==> src/rtl/fft_loader.sv <==
// Streaming loader for the FFT core: conditions samples, loads core memory, zero-pads short frames, sequences start/done/ack.
// Optional saturating conditioning and sticky clipped flag with FFT_LOADER_SAT_EN.
module fft_loader #(
    parameter int unsigned width = 16,
    parameter int unsigned N_2   = 5
) (
    input  logic             clk,
    input  logic             reset,
    input  logic             in_valid,
    output logic             in_ready,
    input  logic [width-1:0] in_data,
    input  logic             in_last,
    output logic             load,
    output logic [N_2-1:0]   rd_adr,
    output logic [width-1:0] rd,
    output logic             start,
    output logic             fft_rst,
    input  logic             done,
    output logic             frame_done,
    input  logic             frame_ack,
`ifdef FFT_LOADER_SAT_EN
    output logic             clipped,
`endif
    output logic [15:0]      frame_count
);

    typedef enum logic [2:0] {
        FILL,
        PAD,
        KICK,
        BUSY,
        HOLD,
        CLR
    } state_t;

    localparam logic [N_2-1:0] LAST_ADR = {N_2{1'b1}};

    state_t             state;
    logic [N_2-1:0]     adr;
    logic               accept_c;
    logic [width-1:0]   cond_c;

    assign in_ready = (state == FILL);
    assign accept_c = in_valid & in_ready;

`ifdef FFT_LOADER_SAT_EN
    // Clamp to the signed range of width-N_2 bits, already sign-extended to width.
    localparam int unsigned SW = width - N_2;
    localparam logic [width-1:0] SAT_MAX = {{(N_2 + 1){1'b0}}, {(SW - 1){1'b1}}};
    localparam logic [width-1:0] SAT_MIN = {{(N_2 + 1){1'b1}}, {(SW - 1){1'b0}}};

    logic sat_c;

    always_comb begin
        cond_c = in_data;
        sat_c  = 1'b0;
        if ($signed(in_data) > $signed(SAT_MAX)) begin
            cond_c = SAT_MAX;
            sat_c  = 1'b1;
        end else if ($signed(in_data) < $signed(SAT_MIN)) begin
            cond_c = SAT_MIN;
            sat_c  = 1'b1;
        end
    end
`else
    assign cond_c = $signed(in_data) >>> N_2;
`endif

    // Frame sequencer; load/start/fft_rst are single-cycle registered pulses.
    always_ff @(posedge clk or posedge reset) begin
        if (reset) begin
            state       <= FILL;
            adr         <= '0;
            load        <= 1'b0;
            rd_adr      <= '0;
            rd          <= '0;
            start       <= 1'b0;
            fft_rst     <= 1'b0;
            frame_done  <= 1'b0;
            frame_count <= 16'd0;
`ifdef FFT_LOADER_SAT_EN
            clipped     <= 1'b0;
`endif
        end else begin
            load    <= 1'b0;
            start   <= 1'b0;
            fft_rst <= 1'b0;
            case (state)
                FILL: begin
                    if (accept_c) begin
                        load   <= 1'b1;
                        rd_adr <= adr;
                        rd     <= cond_c;
`ifdef FFT_LOADER_SAT_EN
                        if (sat_c) begin
                            clipped <= 1'b1;
                        end
`endif
                        // in_last on the final address is irrelevant: the frame is full anyway.
                        if (adr == LAST_ADR) begin
                            state <= KICK;
                        end else begin
                            adr <= adr + N_2'(1);
                            if (in_last) begin
                                state <= PAD;
                            end
                        end
                    end
                end
                PAD: begin
                    load   <= 1'b1;
                    rd_adr <= adr;
                    rd     <= '0;
                    if (adr == LAST_ADR) begin
                        state <= KICK;
                    end else begin
                        adr <= adr + N_2'(1);
                    end
                end
                KICK: begin
                    start <= 1'b1;
                    state <= BUSY;
                end
                BUSY: begin
                    if (done) begin
                        state       <= HOLD;
                        frame_done  <= 1'b1;
                        frame_count <= frame_count + 16'd1;
                    end
                end
                HOLD: begin
                    if (frame_ack) begin
                        state      <= CLR;
                        frame_done <= 1'b0;
                        fft_rst    <= 1'b1;
                        adr        <= '0;
`ifdef FFT_LOADER_SAT_EN
                        clipped    <= 1'b0;
`endif
                    end
                end
                CLR: begin
                    state <= FILL;
                end
                default: begin
                    state <= FILL;
                end
            endcase
        end
    end

endmodule

==> config.mk <==
export PLATFORM = asap7
export DESIGN_NAME = fft_loader
export DESIGN_NICKNAME = d
export VERILOG_FILES = /design/src/rtl/fft_loader.sv
export SDC_FILE = /design/constraint.sdc
export NUM_CORES = 1
export LEC_CHECK = 0
export BUFFER_PORTS_ARGS = -buffer_cell BUFx4_ASAP7_75t_R
export CAP_MARGIN = 10
export CORE_UTILIZATION = 48
export CORNER = TC
export DETAILED_ROUTE_END_ITERATION = 8
export PLACE_DENSITY_LB_ADDON = 0.3
export SYNTH_ARGS = -nofsm -noshare
export SYNTH_HDL_FRONTEND = slang
export SYNTH_SLANG_ARGS = --single-unit
==> constraint.sdc <==
# times in ps, capacitances in fF
create_clock -name clk -period 310 [get_ports clk]
set_clock_uncertainty 20 [all_clocks]
set_input_delay 31 -clock clk [delete_from_list [all_inputs] [get_ports clk]]
set_output_delay 31 -clock clk [all_outputs]
set_load 10 [all_outputs]
==> flow_summary.json, run 1 <==
{
  "crit_path_max_incr_delay_ps": 68,
  "seq_area_frac_synth": 0.530,
  "pin_count": 64,
  "fin_setup_tns_ps": 0,
  "wl_um": 611,
  "synth.top_cell.area_share": 0.530,
  "layout-drive-gt1-share": 0.429,
  "die_h_um": 10.1,
  "globalplace.congestion": 0.532,
  "crit_arrival_ps": 323,
  "crit_chain": "OR3x1, OR5x1, OR3x1, OR5x1, XNOR2x2",
  "async_flop_share": 1.00,
  "finalNetCount": 382,
  "track_usage": 0.0773,
  "drcViolationCount": 0,
  "start_kind": "flop",
  "cts_tree": "done",
  "m2_usage": 0.164,
  "worstMarginPinSlew_ps": 195,
  "dp_cells": 371,
  "maxSlewViolCount": 0,
  "preCtsSetupSlack_ps": 1.01,
  "grt_setup_unrepaired": "no",
  "worst_ir_drop_vdd_uv": 6090,
  "core_um2": 63.0,
  "overflow": 0,
  "violations": "hold timing",
  "vias_per_cell": 5.78,
  "start_util": 0.499,
  "pwr_density_cell_mw_per_mm2": 24700,
  "finalSetupViolCount": 0,
  "clk_path_buf_depth": 2,
  "yosysTopAreaCell": "DFFASRHQNx1",
  "cts_sinks": 44,
  "cts_buffers": 5,
  "die_w_um": 10.1,
  "maxCapViolCount": 0,
  "final-hold-violation-count": 3,
  "synth_most_common_cell": "INVx1",
  "utilization": 0.710,
  "cp_top_family": "simple AND/OR/NAND/NOR gates",
  "grtUsagem4": 0.0272,
  "dp_hpwl_um": 456,
  "diodes": 0,
  "p_leak_nw": 31.7,
  "dieArea_um2": 102,
  "yosys-top-cells-count": "INVx1 (46), DFFASRHQNx1 (44), BUFx2 (14), XNOR2x2 (13)",
  "layout_worst_path_cycle_share": 0.980,
  "clk_pin_slew_ps": 38,
  "path_buf_inv": 0,
  "dr_total_vias": 2411,
  "crit_path_max_fanout": 3,
  "timing.final.ws_setup_ps": 6.23,
  "syn2layout_area_growth_pct": 42.3,
  "synth_area_um2": 31.4,
  "syn_inst": 210,
  "first_iter_violations": 73,
  "hp-class": "in2async",
  "h-tree-depth": 2,
  "worstSkewPairLatency_ps": 53,
  "cp-end-kind": "flop",
  "synth_cell_type_count": 26,
  "firstDrtPassIters": 3,
  "holdWs_ps": -0.574,
  "grt_max_degree": 45,
  "io_buffers": 58,
  "drtAntennaViolNets": 0,
  "ys_seq_elements": 44,
  "yosysWarnings": 1,
  "grt_pass1_vias": 2248,
  "cts_root_buffer": "BUFx2",
  "synth-main-ff-cell": "DFFASRHQNx1",
  "cp_slowest_cell": "DFFASRHQNx1",
  "post_synth.cell_area_avg_um2": 0.150,
  "maxSlewHeadroom": 0.390,
  "fin_crit_ps": 304,
  "grt.busiest_layer": "M2",
  "num_rows": 29,
  "status": "finished, violations left",
  "stdcell_count": 417,
  "crit_required_ps": 330,
  "netlist_top_cells_area": "DFFASRHQNx1 (53%), XNOR2x2 (6.6%), INVx1 (6.4%), AO32x1 (4.1%), BUFx2 (3.2%)",
  "grt_first_pass_wirelength_mm": 1.01,
  "grt_use_m3": 0.158,
  "routedWlPerCell_um": 1.47,
  "fmax_mhz": 3290,
  "critPathKind": "reg2reg"
}
final cells by class:
| type | count | area (um^2) |
|---|---|---|
| Clock buffer | 5 | 0.365 |
| Tap cell | 58 | 1.69 |
| Multi-Input combinational cell | 104 | 11.6 |
| Inverter | 47 | 2.08 |
| Fill cell | 315 | 18.2 |
| Timing Repair Buffer | 114 | 10.3 |
| Sequential cell | 44 | 16.7 |
| Clock inverter | 1 | 0.0729 |
| Tie cell | 44 | 1.92 |
final timing paths:
kind                           startpoint               to  cells after the start  slack (ps)
min in group clk                 in_valid            rd[9]                      3          12
hold / removal                      reset  frame_count[13]                      2        -0.6
setup / recovery           frame_count[0]  frame_count[15]                      5           6
hold reg to reg                 rd_adr[0]        rd_adr[0]                      1          37
max in group asynchronous           reset   frame_count[7]                      2         225
setup reg to reg           frame_count[0]  frame_count[15]                      5           6
flip-flops by register name, summed over array words and instances (netlist names):
register	count
rd_adr	5
frame_done	1
frame_count	16
rd	11
adr	5
start	1
state	3
fft_rst	1
load	1
cell families (layout without fill, tap and decap cells):
| group | after synthesis | after routing | synth area share |
|---|---|---|---|
| xor+xnor | 15 | 15 | 0.0774 |
| buf+inv | 61 | 167 | 0.0983 |
| other cells | 1 | 44 | 0.00139 |
| simple gates | 51 | 51 | 0.153 |
| compound gates | 38 | 38 | 0.140 |
| flops | 44 | 44 | 0.530 |
routing by layer:
layer,wire [um],up-vias
M7,0,-
M6,0,0
M5,26,0
M4,74,32
M3,308,170
M2,202,1281
M1,-,928
cell usage in the layout, fill, tap and decap left out:
cell type and instances:
AO31x2 1, AOI21x1 4, INVx2 2, AO32x1 11, AND2x2 5, OA211x2 1
DFFASRHQNx1 44, OA21x2 8, INVx3 1, INVx1 45, TIEHIx1 44, NOR2x1 6
AO21x1 6, NAND2x1 9, OA31x2 1, BUFx2 40, NAND3x1 1, XNOR2x1 2
OR2x2 3, OR4x1 5, OR5x1 6, OR3x1 11, BUFx4 58, OAI21x1 5
BUFx3 21, AND3x1 3, OAI22x1 1, XNOR2x2 13, AND4x1 2
timing repair:
action                                  CTS  global route
endpoints found under the setup margin    3             3
pin swaps                                 1             4
setup buffers                             4             1
hold buffers                             34             1
hold endpoints to repair                 15             1
resized for setup                         0             0
stage by stage:
step,area (um^2),total power [mW],hold WS (ps)
floorplan,33.3,0.833,21.1
global placement,41.3,1.00,38.3
detailed placement,41.3,1.01,40.4
CTS,44.6,1.11,2.20
global route,44.8,1.14,3.51
finish,44.8,1.11,-0.574
power breakdown:
part           leakage [nW]  internal, mW  switching, mW  total (mW)
combinational          23.6         0.292          0.455       0.747
sequential             7.66         0.255         0.0368       0.292
clock                 0.418        0.0180         0.0499      0.0679
No activity file was read; power rests on OpenSTA's default activity.
==> inputs of run 2 (changes only) <==
--- a/config.mk
+++ b/config.mk
@@ -9,3 +9,3 @@
 export CAP_MARGIN = 10
-export CORE_UTILIZATION = 48
+export CORE_UTILIZATION = 54
 export CORNER = TC
==> constraint.sdc (replaced) <==
# times in ps, capacitances in fF
create_clock -name clk -period 290 [get_ports clk]
set_clock_uncertainty 20 [all_clocks]
set_input_delay 29 -clock clk [delete_from_list [all_inputs] [get_ports clk]]
set_output_delay 29 -clock clk [all_outputs]
set_load 2 [all_outputs]
==> run 2 against run 1 <==
- the flow finishes with violations (setup timing)
- setup slack got worse by 20 ps
- die area down 9.0%
- final cell count decreased by 0.48%
- clock-buffer cell count increased by 2
- power is 12% lower
- via count up 1.6%
- first-iteration DRC count decreased by 48%
- sequential power rose by 7%
- core utilization is 11 points higher
- critical endpoint unchanged
- largest power group unchanged
- highest routed layer unchanged
==> flow_summary.json, run 2 (synthesis gave the netlist of run 1 again) <==
{
  "die_h_um": 9.63,
  "maxSlewHeadroom": 0.400,
  "dp_cells": 372,
  "crit_path_max_incr_delay_ps": 70,
  "p_leak_nw": 32.9,
  "top_regs": "frame_count x16, rd x11",
  "fill_cells": 235,
  "seq_area_um2": 16.7,
  "routedWlPerCell_um": 1.53,
  "pwr_density_cell_mw_per_mm2": 21500,
  "layout_worst_path_cycle_share": 1.05,
  "cts_buffers": 5,
  "maxSlewViolCount": 0,
  "timing.final.ws_setup_ps": -13.8,
  "crit_end": "frame_count[15]",
  "violations": "setup timing",
  "status": "finished, violations left",
  "h-tree-depth": 2,
  "crit_required_ps": 310,
  "drtAntennaViolNets": 0,
  "dpl_cell_area_um2": 41.7,
  "layout.cells.most_common_list": "BUFx4 (58), INVx1 (45), DFFASRHQNx1 (44), TIEHIx1 (44), BUFx2 (33)",
  "grt_first_pass_wirelength_mm": 1.02,
  "drcViolationCount": 0,
  "firstDrtPassIters": 2,
  "track_usage": 0.0874,
  "final_common_cell": "BUFx4",
  "pin_count": 64,
  "start_util": 0.571,
  "core_um2": 55.1,
  "vias_per_cell": 5.90,
  "io_buffers": 58,
  "cp_top_family": "simple AND/OR/NAND/NOR gates",
  "crit_start": "frame_count[0]",
  "worstReg2RegEnd": "frame_count[15]",
  "syn2layout_area_growth_pct": 43.9,
  "rrSetupSlack_ps": -14,
  "finalNetCount": 382,
  "regMostFlops": "frame_count",
  "crit_path_max_fanout": 3,
  "grt_setup_unrepaired": "yes",
  "start_kind": "flop",
  "hp-class": "in2reg",
  "clk_pin_slew_ps": 39,
  "clk_path_buf_depth": 2,
  "overflow": 0,
  "final_cell_area_um2": 45.2,
  "final-hold-violation-count": 0,
  "worstMarginPinSlew_ps": 192,
  "critPathKind": "reg2reg",
  "wl_um": 633,
  "dp_hpwl_um": 469,
  "globalplace.congestion": 0.536,
  "crit_arrival_ps": 324,
  "preCtsSetupSlack_ps": -20.4,
  "die_w_um": 9.63,
  "fin_crit_ps": 304,
  "stdcell_count": 415,
  "num_rows": 27,
  "cts_root_buffer": "BUFx2",
  "r2r-start": "frame_count[0]",
  "grt_max_degree": 45,
  "fmax_mhz": 3290,
  "cp_slowest_cell": "DFFASRHQNx1",
  "grt_pass1_vias": 2379,
  "layout-drive-gt1-share": 0.435,
  "crit_chain": "OR3x1, OR5x1, OR3x1, OR5x1, XNOR2x2",
  "crit_cells": 5,
  "cts_tree": "done",
  "worstSkewPairLatency_ps": 55,
  "finalSetupViolCount": 4,
  "multiInputGateArea_um2": 11.8,
  "dr_total_vias": 2450,
  "maxCapViolCount": 0,
  "worst_ir_drop_vdd_uv": 5060,
  "largest_reg_flops": 16,
  "holdWs_ps": 8.59,
  "diodes": 0,
  "dieArea_um2": 92.8,
  "r2r_cells": 5,
  "path_buf_inv": 0,
  "first_iter_violations": 38,
  "cp-end-kind": "flop",
  "cts_sinks": 44
}
-- run 2: through the flow --
stage	TNS (ps)	power (mW)	util
global route	-49.0	1.01	0.821
floorplan	-71.7	0.666	-
finish	-25.2	0.974	0.821
detailed placement	-47.1	0.857	0.756
global placement	-28.3	0.849	0.756
CTS	-37.3	0.968	0.811
-- run 2: area by class of cell --
type                       instances  area share
inverter                          47      0.0461
sequential                        44       0.369
timing repair buffer             114       0.231
tap                               54      0.0348
clock inverter                     1     0.00161
clock buffer                       7      0.0158
multi-input combinational        104       0.260
tie                               44      0.0425
-- run 2: layer usage --
layer | routed length [um] | global-route usage | vias up
M3 | 337 | 0.195 | 187
M5 | 22 | 0.0307 | 0
M2 | 191 | 0.167 | 1304
M6 | 0 | 0 | 0
M4 | 81 | 0.0317 | 26
M1 | - | - | 933
M7 | 0 | 0 | -
-- run 2: worst reg2reg max path, delay by kind of cell, from the launching register on --
| family | cells | stage delay [ps] |
|---|---|---|
| flops | 1 | 70 |
| xor+xnor | 1 | 31 |
| simple gates | 4 | 169 |
-- run 2: how the worst min path moves through the flow --
stage	startpoint	to	slack, ps	depth (start not counted)
2_1_floorplan	in_data[6]	rd[1]	19	1
3_3_place_gp	rd_adr[0]	rd_adr[0]	38	1
3_5_place_dp	rd_adr[0]	rd_adr[0]	39	1
4_1_cts	frame_ack	fft_rst	0.7	3
5_1_grt	in_valid	rd[14]	7	3
6_report	in_valid	rd[14]	9	3
-- run 2: repair_timing --
item | in CTS | in global routing
pin swaps | 3 | 11
hold buffers | 27 | 1
resized for setup | 2 | 1
gates cloned | 0 | 0
endpoints found under the setup margin | 6 | 7
endpoints found under the hold margin | 17 | 1
setup buffers | 2 | 5
-- run 2: power breakdown --
group | total, mW | switching [mW] | internal, mW | leakage, nW
combinational | 0.566 | 0.266 | 0.300 | 24.4
clock | 0.0971 | 0.0550 | 0.0420 | 0.895
sequential | 0.311 | 0.0379 | 0.273 | 7.66
total | 0.974 | 0.359 | 0.615 | 32.9
==> inputs of run 3 (changes only) <==
- CORE_UTILIZATION: 54 -> 40
- PLACE_DENSITY_LB_ADDON: 0.3 -> unset
==> run 3 against run 2 <==
- the flow finishes with violations (hold timing, setup timing)
- clock power decreased by 8.8%
- final area increased by 1.1%
- first-iteration DRC count increased by 7.9%
- combinational power increased by 3%
- sequential power about the same
- worst hold slack got worse by 8.7 ps
- power increased by 0.45%
- critical path depth unchanged
- sequential share of layout area decreased by 0.39 points
- largest cell class unchanged
- largest power group unchanged
==> flow_summary.json, run 3 (synthesis gave the netlist of run 1 again) <==
{
  "grt_use_m3": 0.123,
  "grtUsagem4": 0.0207,
  "final_common_cell": "BUFx4",
  "layout.cells.most_common_list": "BUFx4 (58), INVx1 (45), DFFASRHQNx1 (44), TIEHIx1 (44), BUFx2 (37)",
  "cts_root_buffer": "BUFx2",
  "violations": "hold timing, setup timing",
  "hp-class": "in2async",
  "diodes": 0,
  "grt_pass1_vias": 2280,
  "first_iter_violations": 41,
  "fmax_mhz": 3310,
  "preCtsSetupSlack_ps": -16.9,
  "final-hold-violation-count": 1,
  "r2r-start": "frame_count[0]",
  "worstMarginPinSlew_ps": 189,
  "overflow": 0,
  "maxSlewHeadroom": 0.410,
  "largest_reg_flops": 16,
  "fill_cells": 425,
  "cp-end-kind": "flop",
  "p_leak_nw": 33.3,
  "track_usage": 0.0649,
  "critPathKind": "reg2reg",
  "status": "finished, violations left",
  "h-tree-depth": 2,
  "crit_required_ps": 308,
  "wl_um": 613,
  "io_buffers": 58,
  "dp_hpwl_um": 445,
  "dieArea_um2": 118,
  "top_regs": "frame_count x16, rd x11",
  "cts_buffers": 5,
  "layout_worst_path_cycle_share": 1.04,
  "num_rows": 32,
  "syn2layout_area_growth_pct": 45.4,
  "crit_arrival_ps": 320,
  "maxCapViolCount": 0,
  "crit_path_max_fanout": 3,
  "fin_crit_ps": 302,
  "timing.final.ws_setup_ps": -12.2,
  "regMostFlops": "frame_count",
  "grt_first_pass_wirelength_mm": 1.03,
  "drcViolationCount": 0,
  "crit_start": "frame_count[0]",
  "worst_ir_drop_vdd_uv": 5240,
  "worstSkewPairLatency_ps": 53,
  "globalplace.congestion": 0.541,
  "vias_per_cell": 5.61,
  "pwr_density_cell_mw_per_mm2": 21400,
  "stdcell_count": 429,
  "die_w_um": 10.9,
  "dr_total_vias": 2407,
  "routedWlPerCell_um": 1.43,
  "firstDrtPassIters": 2,
  "dp_cells": 382,
  "drtAntennaViolNets": 0,
  "die_h_um": 10.9,
  "clk_pin_slew_ps": 36,
  "start_kind": "flop",
  "finalNetCount": 387,
  "cts_sinks": 44,
  "cts_tree": "done",
  "start_util": 0.414,
  "core_um2": 76.0,
  "finalSetupViolCount": 4,
  "grt.busiest_layer": "M2",
  "finalPower_mw": 0.978,
  "holdWs_ps": -0.143,
  "m2_usage": 0.152,
  "layout-drive-gt1-share": 0.444,
  "pin_count": 64,
  "grt_max_degree": 45,
  "maxSlewViolCount": 0,
  "grt_setup_unrepaired": "yes",
  "clk_path_buf_depth": 2,
  "fin_setup_tns_ps": -37.1
}
-- run 3: stage by stage --
| step | area [um^2] | util |
|---|---|---|
| 2_1_floorplan | 33.3 | - |
| 3_3_place_gp | 41.9 | 0.552 |
| 3_5_place_dp | 41.9 | 0.552 |
| 4_1_cts | 45.2 | 0.594 |
| 5_1_grt | 45.7 | 0.601 |
| 6_report | 45.7 | 0.601 |
-- run 3: final timing paths --
check | endpoint | slack [ps] | cells past startpoint
hold reg to reg | rd_adr[0] | 36 | 1
hold / removal | rd[5] | -0.1 | 2
max in group asynchronous | frame_count[0] | 210 | 2
min in group clk | state[1] | 13 | 4
setup / recovery | frame_count[15] | -12 | 5
setup reg to reg | frame_count[15] | -12 | 5
-- run 3: cell type report --
class / count / area [um^2] / area share
multi-input cells: 104 / 11.7 / 0.255
tie cells: 44 / 1.92 / 0.0421
clock buffers: 7 / 0.642 / 0.0140
flip-flops and latches: 44 / 16.7 / 0.365
inverters: 47 / 2.08 / 0.0456
repair buffers: 119 / 10.9 / 0.238
well taps: 64 / 1.87 / 0.0408
-- run 3: routing by layer --
layer / vias to the layer above / part of all wire / wire (um)
M7: - / 0 / 0
M6: 0 / 0 / 0
M5: 0 / 0.042 / 26
M4: 27 / 0.086 / 53
M3: 146 / 0.47 / 290
M2: 1294 / 0.40 / 243
M1: 940 / - / -
-- run 3: worst max-delay path: stages, from the launching register on --
cell         delay (ps)
DFFASRHQNx1          67
OR3x1                38
OR5x1                44
OR3x1                36
OR5x1                51
XNOR2x2              31
-- run 3: what timing repair did --
action	in CTS	in global routing
pin swaps	8	2
gates resized for setup	2	2
hold endpoints to repair	15	1
cloned	0	0
setup buffers	4	5
hold buffers	30	1
endpoints found under the setup margin	11	11
-- run 3: report_power, final --
| part | switching (mW) | internal (mW) | leakage, nW | total, mW |
|---|---|---|---|---|
| clock network | 0.0531 | 0.0355 | 0.716 | 0.0886 |
| registers | 0.0360 | 0.273 | 7.66 | 0.309 |
| logic | 0.267 | 0.314 | 24.9 | 0.581 |
